$ cat src/rtl/dbg_pkg.sv
// dbg_pkg
// Shared constants for the debug unit.
//   - Host command bytes:  'L' load, 'R' run, 'S' step, 'D' dump.
//   - Reply bytes sent back to the host: 'K' ack, 'H' halted, 'E' error.
//   - Sequencer state encoding.
//   - WORD_W: width of one instruction / register word.
package dbg_pkg;

    localparam int WORD_W = 32;

    localparam logic [7:0] CMD_LOAD  = 8'h4C;
    localparam logic [7:0] CMD_RUN   = 8'h52;
    localparam logic [7:0] CMD_STEP  = 8'h53;
    localparam logic [7:0] CMD_DUMP  = 8'h44;

    localparam logic [7:0] RPL_ACK   = 8'h4B;
    localparam logic [7:0] RPL_HALT  = 8'h48;
    localparam logic [7:0] RPL_ERR   = 8'h45;

    typedef enum logic [2:0] {
        IDLE,
        LD_CNT,
        LD_BYTE,
        LD_WR,
        RUN,
        STEP,
        DUMP,
        SEND
    } state_t;

endpackage

$ cat src/rtl/word_assembler.sv
// word_assembler
// Collects four bytes, least-significant first, into one 32-bit word.
// Ports:
//   clk, reset   clock and synchronous active-high reset
//   clear        drop any partial word (start of a new load)
//   byte_valid   byte_in is consumed this cycle
//   byte_in      incoming byte
//   word         assembled word (valid the cycle after word_done)
//   word_done    this byte completes a word
module word_assembler
    import dbg_pkg::*;
(
    input  logic              clk,
    input  logic              reset,
    input  logic              clear,
    input  logic              byte_valid,
    input  logic [7:0]        byte_in,
    output logic [WORD_W-1:0] word,
    output logic              word_done
);

    logic [1:0] count;

    // New bytes enter at the top and shift down, so after four bytes the
    // first one received sits in bits [7:0].
    always_ff @(posedge clk) begin
        if (reset || clear) begin
            word  <= '0;
            count <= '0;
        end else if (byte_valid) begin
            word  <= {byte_in, word[WORD_W-1:8]};
            count <= count + 2'd1;
        end
    end

    assign word_done = byte_valid && (count == 2'd3);

endmodule

$ cat src/rtl/debug_unit.sv
// debug_unit
// Command sequencer between the UART FIFOs and the pipelined core: loads
// instruction memory, runs / steps the core and (optionally) dumps the
// register file. It owns cpu_en and cpu_rst so the core is frozen while
// a program is being written.
// Ports:
//   clk, reset            clock, synchronous active-high reset
//   rx_data/rx_empty/rx_rd   show-ahead RX FIFO head, empty flag, pop
//   tx_data/tx_full/tx_wr    TX FIFO byte, full flag, push
//   imem_we/imem_addr/imem_wdata   instruction-memory write port
//   cpu_en, cpu_rst       core advance enable, one-cycle core reset
//   halt                  core reports a decoded halt instruction
//   rf_dbg_addr/rf_dbg_data  register-file debug read port
//   busy                  sequencer is not idle
// Build option: define DEBUG_DUMP_EN to implement the 'D' dump command;
// without it 'D' is answered with 'E' and rf_dbg_addr is tied to 0.
module debug_unit
    import dbg_pkg::*;
#(
    parameter int DATA_W  = 8,
    parameter int IMEM_AW = 8,
    parameter int REG_AW  = 5
) (
    input  logic               clk,
    input  logic               reset,
    input  logic [DATA_W-1:0]  rx_data,
    input  logic               rx_empty,
    output logic               rx_rd,
    output logic [DATA_W-1:0]  tx_data,
    input  logic               tx_full,
    output logic               tx_wr,
    output logic               imem_we,
    output logic [IMEM_AW-1:0] imem_addr,
    output logic [WORD_W-1:0]  imem_wdata,
    output logic               cpu_en,
    output logic               cpu_rst,
    input  logic               halt,
    output logic [REG_AW-1:0]  rf_dbg_addr,
    input  logic [WORD_W-1:0]  rf_dbg_data,
    output logic               busy
);

    state_t             state, state_next;
    logic [7:0]         word_cnt, word_cnt_next;
    logic [IMEM_AW-1:0] addr_q, addr_next;
    logic [7:0]         reply_q, reply_next;

    logic               asm_clear;
    logic               asm_valid;
    logic               word_done;
    logic [WORD_W-1:0]  asm_word;

`ifdef DEBUG_DUMP_EN
    logic [REG_AW-1:0]  reg_idx, reg_idx_next;
    logic [1:0]         byte_idx, byte_idx_next;
`else
    logic               unused_rf_dbg_data;
    assign unused_rf_dbg_data = ^rf_dbg_data;
`endif

    word_assembler u_asm (
        .clk        (clk),
        .reset      (reset),
        .clear      (asm_clear),
        .byte_valid (asm_valid),
        .byte_in    (rx_data[7:0]),
        .word       (asm_word),
        .word_done  (word_done)
    );

    always_ff @(posedge clk) begin
        if (reset) begin
            state    <= IDLE;
            word_cnt <= '0;
            addr_q   <= '0;
            reply_q  <= '0;
`ifdef DEBUG_DUMP_EN
            reg_idx  <= '0;
            byte_idx <= '0;
`endif
        end else begin
            state    <= state_next;
            word_cnt <= word_cnt_next;
            addr_q   <= addr_next;
            reply_q  <= reply_next;
`ifdef DEBUG_DUMP_EN
            reg_idx  <= reg_idx_next;
            byte_idx <= byte_idx_next;
`endif
        end
    end

    // All strobes are suppressed while reset is sampled, so a reset in the
    // middle of RUN drops cpu_en in that very cycle rather than one later.
    always_comb begin
        state_next    = state;
        word_cnt_next = word_cnt;
        addr_next     = addr_q;
        reply_next    = reply_q;
        rx_rd         = 1'b0;
        tx_wr         = 1'b0;
        tx_data       = reply_q;
        imem_we       = 1'b0;
        cpu_en        = 1'b0;
        cpu_rst       = 1'b0;
        asm_clear     = 1'b0;
        asm_valid     = 1'b0;
`ifdef DEBUG_DUMP_EN
        reg_idx_next  = reg_idx;
        byte_idx_next = byte_idx;
`endif
        if (!reset) begin
            case (state)
                IDLE: begin
                    if (!rx_empty) begin
                        rx_rd = 1'b1;
                        case (rx_data)
                            CMD_LOAD: begin
                                asm_clear  = 1'b1;
                                state_next = LD_CNT;
                            end
                            CMD_RUN:  state_next = RUN;
                            CMD_STEP: state_next = STEP;
`ifdef DEBUG_DUMP_EN
                            CMD_DUMP: begin
                                reg_idx_next  = '0;
                                byte_idx_next = '0;
                                state_next    = DUMP;
                            end
`endif
                            default: begin
                                reply_next = RPL_ERR;
                                state_next = SEND;
                            end
                        endcase
                    end
                end
                LD_CNT: begin
                    if (!rx_empty) begin
                        rx_rd         = 1'b1;
                        word_cnt_next = rx_data[7:0];
                        addr_next     = '0;
                        // An empty program still resets the core and is acked.
                        if (rx_data[7:0] == 8'd0) begin
                            cpu_rst    = 1'b1;
                            reply_next = RPL_ACK;
                            state_next = SEND;
                        end else begin
                            state_next = LD_BYTE;
                        end
                    end
                end
                LD_BYTE: begin
                    if (!rx_empty) begin
                        rx_rd     = 1'b1;
                        asm_valid = 1'b1;
                        if (word_done) begin
                            state_next = LD_WR;
                        end
                    end
                end
                LD_WR: begin
                    imem_we       = 1'b1;
                    addr_next     = addr_q + 1'b1;
                    word_cnt_next = word_cnt - 8'd1;
                    if (word_cnt == 8'd1) begin
                        cpu_rst    = 1'b1;
                        reply_next = RPL_ACK;
                        state_next = SEND;
                    end else begin
                        state_next = LD_BYTE;
                    end
                end
                RUN: begin
                    if (halt) begin
                        reply_next = RPL_HALT;
                        state_next = SEND;
                    end else begin
                        cpu_en = 1'b1;
                    end
                end
                STEP: begin
                    cpu_en     = 1'b1;
                    reply_next = RPL_ACK;
                    state_next = SEND;
                end
`ifdef DEBUG_DUMP_EN
                DUMP: begin
                    tx_data = rf_dbg_data[{byte_idx, 3'b000} +: 8];
                    if (!tx_full) begin
                        tx_wr         = 1'b1;
                        byte_idx_next = byte_idx + 2'd1;
                        if (byte_idx == 2'd3) begin
                            reg_idx_next = reg_idx + 1'b1;
                            if (reg_idx == '1) begin
                                state_next = IDLE;
                            end
                        end
                    end
                end
`endif
                SEND: begin
                    if (!tx_full) begin
                        tx_wr      = 1'b1;
                        state_next = IDLE;
                    end
                end
                default: state_next = IDLE;
            endcase
        end
    end

    assign imem_addr  = addr_q;
    assign imem_wdata = asm_word;
    assign busy       = !reset && (state != IDLE);

`ifdef DEBUG_DUMP_EN
    assign rf_dbg_addr = reg_idx;
`else
    assign rf_dbg_addr = '0;
`endif

endmodule

$ cat config.mk
export PLATFORM = ihp-sg13g2
export DESIGN_NAME = debug_unit
export DESIGN_NICKNAME = d
export VERILOG_FILES = /design/src/rtl/dbg_pkg.sv /design/src/rtl/word_assembler.sv /design/src/rtl/debug_unit.sv
export SDC_FILE = /design/constraint.sdc
export NUM_CORES = 1
export LEC_CHECK = 0
export ABC_CLOCK_PERIOD_IN_PS = 1100
export BUFFER_PORTS_ARGS = -buffer_cell sg13g2_buf_2
export CAP_MARGIN = 25
export CORE_MARGIN = 20
export CORE_UTILIZATION = 47
export DETAILED_ROUTE_END_ITERATION = 8
export PLACE_DENSITY = 0.77
export SLEW_MARGIN = 20
export SYNTH_ARGS = -nofsm -noshare
export SYNTH_HDL_FRONTEND = slang
export SYNTH_SLANG_ARGS = --single-unit
export TNS_END_PERCENT = 1
$ cat constraint.sdc
create_clock -name clk -period 1.1 [get_ports clk]
set_input_delay 0.165 -clock clk [delete_from_list [all_inputs] [get_ports clk]]
set_output_delay 0.165 -clock clk [all_outputs]
set_load 0.005 [all_outputs]
==> results of run 1 <==
metrics by stage:
stage               hold WS, ps  area, um2  total power, mW  TNS (ps)  utilization (%)
floorplan                   269       6100             4.17         0                -
global placement            277       7220             4.76     -2060             62.6
detailed placement          289       7220             4.82     -3180             62.6
CTS                        90.4       7870             6.68     -5730             68.3
global route               92.6       8080             7.23     -5380             70.1
finish                      114       8080             6.95     -3420             70.1
routing by layer:
metal,global-route usage [%],up-vias,share of wire (%)
Metal5,0,-,0.17
Metal4,0.231,3,5.7
Metal3,11.2,131,40
Metal2,22.0,1487,54
Metal1,-,1659,-
worst register-to-register path: cells and delay by family (launching register included):
kind / cells / stage delay, ps
buf+inv: 9 / 750
flops: 1 / 210
simple gates: 4 / 460
final cells by class:
cell class / instances / share of cell area [%]
clock buffer: 17 / 4.85
inverter: 9 / 0.628
tie: 66 / 5.92
multi-input combinational: 267 / 31.6
clock inverter: 6 / 0.404
sequential: 58 / 35.2
timing repair buffer: 165 / 21.4
cell usage after synthesis:
cell,n
nor3_1,14
nor2b_1,17
nand2_2,1
and4_1,4
o21ai_1,19
and3_1,6
nand3b_1,3
or2_1,2
buf_2,13
a21oi_2,1
xor2_1,1
a21oi_1,49
buf_4,1
nand3_1,3
mux4_1,1
nor4_1,2
nor4_2,3
nand2b_2,2
dfrbpq_1,58
nor2_1,27
nand4_1,3
a22oi_1,5
inv_1,9
and2_2,1
nor3_2,1
or2_2,1
tielo,1
or3_1,1
a221oi_1,3
mux2_1,3
tiehi,1
xnor2_1,1
and2_1,3
buf_1,19
a21o_1,4
nand2b_1,2
nand2_1,84
registers in the layout, indices dropped and copies added, names as in the netlist:
name,cells
state,3
tx_data,5
imem_addr,8
word_cnt,8
u_asm.word,32
u_asm.count,2
power by group through the flow:
stage / sequential [mW] / clock [mW] / combinational, mW
3_5_place_dp: 3.24 / 0 / 1.58
2_1_floorplan: 3.24 / 0 / 0.934
5_1_grt: 3.25 / 1.88 / 2.10
3_3_place_gp: 3.23 / 0 / 1.53
6_report: 3.23 / 1.74 / 1.98
4_1_cts: 3.22 / 1.78 / 1.69
final timing paths:
kind | startpoint | to | slack (ps) | cells past startpoint
min reg2reg | u_asm.word[6] | u_asm.word[6] | 300 | 2
min | rx_data[4] | u_asm.word[28] | 110 | 4
max | state[1] | state[2] | -450 | 13
max reg2reg | state[1] | state[2] | -450 | 13
kinds of logic (layout without fill, tap and decap cells):
logic type / count (synthesis) / in the layout / share of synthesized area (%)
muxes: 4 / 4 / 1.64
DFF: 58 / 58 / 50.4
AOI/OAI and AO/OA: 81 / 81 / 13.8
xor gates and xnor gates: 2 / 2 / 0.515
and+or+nand+nor: 180 / 180 / 27.7
other: 2 / 66 / 0.257
buffers and inverters: 42 / 197 / 5.66
repair_timing:
item                                    CTS  global route
gates cloned                              0             0
setup buffers                            19             1
gates resized for setup                  17            36
pin swaps                                 9            16
endpoints found under the setup margin   50            64
==> impl_metrics.ini, run 1 <==
[pwr]
power_switching_mw = 1.70
power_frac_comb_pct = 28.5
power_frac_seq_pct = 46.5
power.density_nw_per_um2 = 860
intPower_mw = 5.25
clockPowerShare_pct = 25.0
sw_frac_of_total_pct = 24.5
ir_drop_v = 0.00841
p_leak_nw = 271

[synth]
netlist_area_um2 = 5640
yosys_warnings = 1
synth_top_cell_by_area = dfrbpq_1
ys_seq_area_share_pct = 50.4
synthTopCellsByArea = dfrbpq_1 (50%), nand2_1 (11%), a21oi_1 (7.9%)
synth-seq-cells = 58
syn_avg_cell_area_um2 = 15.3
syn_inst = 369
yosysUniqueCellTypes = 37
yosys.area.top_type_share_pct = 50.4

[timing]
fin_crit_sh_pct = 141
finalSetupViolCount = 17
post-route-min-period_ps = 1550
tightestPinTransition_ps = 204
finalHoldViolCount = 0
max_slew_margin_pct = 91.8
finClkSkew_ps = 4.67
setup_ws_ps = -450
rsz0062_at_grt = yes
fmax_mhz = 645
maxSlewViolCount = 0
drv_fanout = 1

[global_routing]
grt_start_max_net_pins = 17
antenna_found_initial = 0
grt_overflow = 0
grt_usage_pct = 8.03
grt_pass1_wl_um = 20000
grt_pass1_vias = 3153

[cells_and_area]
layout.cells.non_filler = 588
final_cell_mix = nand2_1 (80), buf_2 (78), buf_1 (60)
ff_latch_area_um2 = 2850
fin_nets = 629
fillers = 551
multi_input_area_um2 = 2550
final_common_cell = nand2_1
diodes = 0
layout-drive-gt1-share_pct = 26.2
areaGrowthSynthToFinish_pct = 43.4

[detailed_routing]
ant_nets = 0
vias_per_cell = 5.58
wl_metal3_um = 5320
routed_wl_um = 13400
metal2_length_um = 7290
wl_per_cell_um = 22.8
first_iter_violations = 255
via_count = 3280
metal4_length_um = 767
drc = 0
first_pass_iters = 4

[status]
status = finished, violations left
violations = fanout limit, setup timing

[placement]
dp_hpwl_um = 9530
io_buffer_count = 63
placed_cells = 546
place_congestion = 0.506
dp_worst_setup_slack_ps = -101

[die]
start_util_pct = 48.9
core_region_area_um2 = 11500
num_io_pins = 104
num_rows = 28
taps = 0
die_y_um = 150
die_w_um = 150
fp.dieArea_um2 = 22400

[setup_path]
slowest_stage = dfrbpq_1
crit_buf_inv = 9
startpoint_type = register
slowest_delay_ps = 210
required_ps = 1310
end_kind = register
path_common_cell = buf_1
cp_max_fo = 8
critical_path_class = reg -> reg
arrival_ps = 1760
path_delay_family = buffers and inverters
crit_chain = buf_4 > inv_2 > nand4_1 > buf_1 > buf_1 > buf_1 > buf_1 > buf_1 > buf_1 > buf_1 > nand3_1 > nor3_1 > nor3_2

[clock_network]
cts_inserted_buffers = 17
clk_pin_slew_worst_paths_ps = 30
cts.sinks = 58
clock_latency_ps = 330
clk_path_buf_depth = 2
cts_tree = done
root_buffer = buf_4
cts_hold_buf = 0
htree_levels = 4

[hold_path]
min_path_type = in -> reg

[flow_run]
drv_cap = 0
No activity file was read; power rests on OpenSTA's default activity.
==> inputs of run 2 (changes only) <==
--- a/config.mk
+++ b/config.mk
@@ -5,13 +5,13 @@
 export SDC_FILE = /design/constraint.sdc
 export NUM_CORES = 1
 export LEC_CHECK = 0
-export ABC_CLOCK_PERIOD_IN_PS = 1100
+export ABC_CLOCK_PERIOD_IN_PS = 2000
 export BUFFER_PORTS_ARGS = -buffer_cell sg13g2_buf_2
 export CAP_MARGIN = 25
 export CORE_MARGIN = 20
-export CORE_UTILIZATION = 47
+export CORE_UTILIZATION = 57
 export DETAILED_ROUTE_END_ITERATION = 8
-export PLACE_DENSITY = 0.77
+export PLACE_DENSITY = 0.89
 export SLEW_MARGIN = 20
 export SYNTH_ARGS = -nofsm -noshare
 export SYNTH_HDL_FRONTEND = slang
==> constraint.sdc (replaced) <==
create_clock -name clk -period 2 [get_ports clk]
set_input_delay 0.3 -clock clk [delete_from_list [all_inputs] [get_ports clk]]
set_output_delay 0.3 -clock clk [all_outputs]
set_load 0.005 [all_outputs]
==> run 2 against run 1 <==
The run ends with fanout limit unresolved. Utilization up 5.2 points. Sequential cell count unchanged. Cell count down 12%. Die area down 13%. Clock power down 45%. Non-clock buffer count down 73. Clock skew about the same.
==> impl_metrics.ini, run 2 (synthesis gave the netlist of run 1 again) <==
[pwr]
ir_drop_v = 0.00512
totalPowerFinal_mw = 3.43
p_leak_nw = 181
power.density_nw_per_um2 = 487

[die]
die_w_um = 139
fp.dieArea_um2 = 19400
num_io_pins = 104
taps = 0
num_rows = 25
core_region_area_um2 = 9340
die_y_um = 139
start_util_pct = 60.3

[cells_and_area]
fillers = 432
areaGrowthSynthToFinish_pct = 24.9
largest_reg_flops = 32
layout.cells.non_filler = 515
top_register = u_asm.word
layout-drive-gt1-share_pct = 17.7
final_common_cell = nand2_1
final_cell_mix = nand2_1 (84), buf_2 (64), dfrbpq_1 (58), tiehi (58), a21oi_1 (49)
diodes = 0
fin_nets = 556

[timing]
finClkSkew_ps = 5.03
max_slew_margin_pct = 87.9
finalSetupViolCount = 0
finalHoldViolCount = 0
fin_crit_sh_pct = 84.9
drv_fanout = 1
tightestPinTransition_ps = 304
fmax_mhz = 589
post-route-min-period_ps = 1700
rsz0062_at_grt = no
maxSlewViolCount = 0
setup_tns_ps = 0

[clock_network]
cts.sinks = 58
clk_path_buf_depth = 2
cts_setup_buffers = 0
htree_levels = 4
clk_pin_slew_worst_paths_ps = 30
clock_latency_ps = 330
cts_tree = done
cts_inserted_buffers = 17
cts_hold_buf = 0
cts_resized = 0
root_buffer = buf_4

[global_routing]
grt_start_max_net_pins = 17
grt_pass1_vias = 2713
grt_usage_pct = 7.95
antenna_found_initial = 0
grt_overflow = 0
grt_pass1_wl_um = 17400

[setup_path]
cp_max_fo = 8
end_kind = output pin
slowest_stage = dfrbpq_1
arrival_ps = 1400
crit_buf_inv = 2
rr_worst_depth = 7
slowest_delay_ps = 230
cp.depth = 6
r2r_setup_slack_ps = 480
critical_path_class = reg -> out
path_delay_family = simple AND/OR/NAND/NOR gates
required_ps = 1700
crit_chain = buf_1 > and2_2 > nand4_1 > o21ai_1 > nor2b_1 > buf_2
startpoint_type = register

[placement]
placed_cells = 492
place_congestion = 0.510
io_buffer_count = 63
dp_hpwl_um = 8860

[hold_path]
min_path_type = in -> reg
min_path_cells = 2

[detailed_routing]
first_pass_iters = 4
first_iter_violations = 185
wl_per_cell_um = 21.8
routed_wl_um = 11200
via_count = 2837
drc = 0
ant_nets = 0
vias_per_cell = 5.51

[status]
status = finished, violations left
violations = fanout limit

[flow_run]
drv_cap = 0
==> run 2: cell types whose count changed in the layout (fill, tap and decap cells not counted), sizes merged <==
cell / before / now
buf: 182 / 109
==> run 2: through the flow <==
step / util [%] / setup WS, ps / cell area [um2] / hold WS (ps)
2_1_floorplan: - / 869 / 6100 / 278
3_3_place_gp: 70.8 / 450 / 6620 / 280
3_5_place_dp: 70.8 / 439 / 6620 / 285
4_1_cts: 75.3 / 279 / 7040 / 143
5_1_grt: 75.3 / 136 / 7040 / 145
6_report: 75.3 / 301 / 7040 / 149
==> run 2: worst paths after layout <==
kind | startpoint | endpoint
setup / recovery | state[0] | cpu_rst
hold / removal | reset | tx_data[6]
setup reg to reg | state[1] | u_asm.word[2]
hold reg to reg | tx_data[6] | tx_data[6]
==> run 2: area by class of cell <==
class                      count  area [um2]  share of cell area (%)
tie                           66         479                    6.80
clock inverter                 6        32.7                   0.464
sequential                    58        2840                    40.4
timing repair buffer          92         784                    11.1
clock buffer                  17         392                    5.57
inverter                       9        49.0                   0.696
multi-input combinational    267        2460                    35.0
==> run 2: power by group <==
part	internal (mW)	switching [mW]
combinational	0.287	0.403
clock	0.610	0.340
sequential	1.72	0.0642
==> run 2: per-layer routing <==
layer / wire, um / up-vias / GRT usage (%)
Metal5: 35 / - / 0
Metal2: 5970 / 1228 / 20.7
Metal4: 508 / 4 / 0.0959
Metal1: - / 1503 / -
Metal3: 4720 / 102 / 12.1
==> inputs of run 3 (changes only) <==
--- a/config.mk
+++ b/config.mk
@@ -5,13 +5,13 @@
 export SDC_FILE = /design/constraint.sdc
 export NUM_CORES = 1
 export LEC_CHECK = 0
-export ABC_CLOCK_PERIOD_IN_PS = 2000
+export ABC_CLOCK_PERIOD_IN_PS = 1420
 export BUFFER_PORTS_ARGS = -buffer_cell sg13g2_buf_2
 export CAP_MARGIN = 25
 export CORE_MARGIN = 20
-export CORE_UTILIZATION = 57
+export CORE_UTILIZATION = 47
 export DETAILED_ROUTE_END_ITERATION = 8
-export PLACE_DENSITY = 0.89
+export PLACE_DENSITY = 0.78
 export SLEW_MARGIN = 20
 export SYNTH_ARGS = -nofsm -noshare
 export SYNTH_HDL_FRONTEND = slang
==> constraint.sdc (replaced) <==
create_clock -name clk -period 1.42 [get_ports clk]
set_input_delay 0.213 -clock clk [delete_from_list [all_inputs] [get_ports clk]]
set_output_delay 0.213 -clock clk [all_outputs]
set_load 0.005 [all_outputs]
==> run 3 against run 2 <==
Utilization decreased by 11 points. Clock power increased by 42%. Total power increased by 47%. Die area increased by 15%. Non-clock buffer count increased by 29. Clock-buffer cell count unchanged. Sequential share of layout area decreased by 2.0 points. Worst hold slack got worse by 62 ps. Cell count increased by 5.6%. The flow finishes with violations (fanout limit, setup timing). Clock skew increased by 2.1 ps. Register-to-register slack got worse by 570 ps. Sequential cell count unchanged.
==> impl_metrics.ini, run 3 (synthesis gave the netlist of run 1 again) <==
[global_routing]
grt_start_max_net_pins = 17
antenna_found_initial = 0
grt_overflow = 0
grt_pass1_wl_um = 18400
grt_pass1_vias = 2964
grt_usage_pct = 7.35

[pwr]
ir_drop_v = 0.00524
p_leak_nw = 294
power.density_nw_per_um2 = 679

[cells_and_area]
final_common_cell = nand2_1
diodes = 0
layout.cells.non_filler = 544
design_area_um2 = 7420
layout-drive-gt1-share_pct = 20.6
final_cell_mix = nand2_1 (84), buf_2 (68), tiehi (58)
fin_util_pct = 64.3
largest_reg_flops = 32
top_register = u_asm.word
fin_nets = 585
areaGrowthSynthToFinish_pct = 31.6

[timing]
setup_ws_ps = -87.6
finalSetupViolCount = 3
fmax_mhz = 663
drv_fanout = 1
worst_hold_slack_ps = 88.0
tightestPinTransition_ps = 321
max_slew_margin_pct = 87.2
finalHoldViolCount = 0
finClkSkew_ps = 7.17
maxSlewViolCount = 0
fin_crit_sh_pct = 106
rsz0062_at_grt = yes
post-route-min-period_ps = 1510

[placement]
placed_cells = 504
dp_hpwl_um = 9000
dp_worst_setup_slack_ps = 72.7
placedInstanceArea_um2 = 6800
io_buffer_count = 63
place_congestion = 0.510

[detailed_routing]
vias_per_cell = 5.49
routed_wl_um = 11900
metal2_length_um = 6110
wl_metal3_um = 5210
first_iter_violations = 195
routed.top_layer = Metal4
first_pass_iters = 4
via_count = 2984
drc = 0
metal4_length_um = 538
wl_per_cell_um = 21.8
ant_nets = 0

[status]
status = finished, violations left
violations = fanout limit, setup timing

[die]
die_y_um = 150
num_rows = 28
core_region_area_um2 = 11500
taps = 0
die_w_um = 150
fp.dieArea_um2 = 22400
start_util_pct = 48.9
num_io_pins = 104

[setup_path]
cp_max_fo = 6
end_kind = register
arrival_ps = 1710
startpoint_type = register
required_ps = 1620
critical_path_class = reg -> reg

[clock_network]
clock_latency_ps = 330
cts.sinks = 58
cts_tree = done
clk_path_buf_depth = 2
root_buffer = buf_4
cts_inserted_buffers = 17
htree_levels = 4
clk_pin_slew_worst_paths_ps = 30

[hold_path]
min_path_type = in -> reg

[flow_run]
drv_cap = 0
run 3: routing by layer:
metal	vias up	GRT usage, %
Metal5	-	0
Metal4	0	0.189
Metal3	99	11.3
Metal2	1318	18.8
Metal1	1567	-
run 3: area by class of cell:
type | instances | area, um2
fill | 617 | 4110
sequential | 58 | 2850
multi-input combinational | 267 | 2490
timing repair buffer | 121 | 1130
tie | 66 | 479
clock buffer | 17 | 392
inverter | 9 | 50.8
clock inverter | 6 | 32.7
run 3: path summary, 6_finish.rpt:
path / startpoint / end / slack (ps) / cells after the start
setup / recovery: state[2] / state[0] / -90 / 15
hold / removal: rx_data[5] / u_asm.word[29] / 90 / 3
setup reg to reg: state[2] / state[0] / -90 / 15
hold reg to reg: u_asm.word[5] / u_asm.word[5] / 290 / 2
run 3: what timing repair did:
| action | CTS | global route |
|---|---|---|
| pin swaps | 5 | 6 |
| gates resized for setup | 6 | 8 |
| setup buffers | 10 | 7 |
| setup endpoints to repair | 2 | 4 |
| hold buffers | 0 | 0 |
| hold endpoints to repair | 0 | 0 |
run 3: power breakdown:
group	internal (mW)	switching (mW)
logic	0.529	0.634
clock network	0.860	0.494
registers	2.43	0.0870
total	3.82	1.22
run 3: worst max-delay path, stage by stage (launching register included):
cell      delay [ps]
dfrbpq_2         190
buf_8             80
buf_8             70
nor2b_2           50
nand4_1          180
buf_1            110
buf_1             70
buf_1             70
buf_1             70
buf_1             60
buf_1             70
buf_1             70
buf_1             60
nand3_1           70
nor3_2            50
nor3_2           100
run 3: per-stage QoR:
stage / TNS [ps] / total power, mW
6_report: -220 / 5.03
5_1_grt: -548 / 5.26
4_1_cts: -64.1 / 4.95
3_5_place_dp: 0 / 3.56
3_3_place_gp: 0 / 3.51
2_1_floorplan: 0 / 3.23
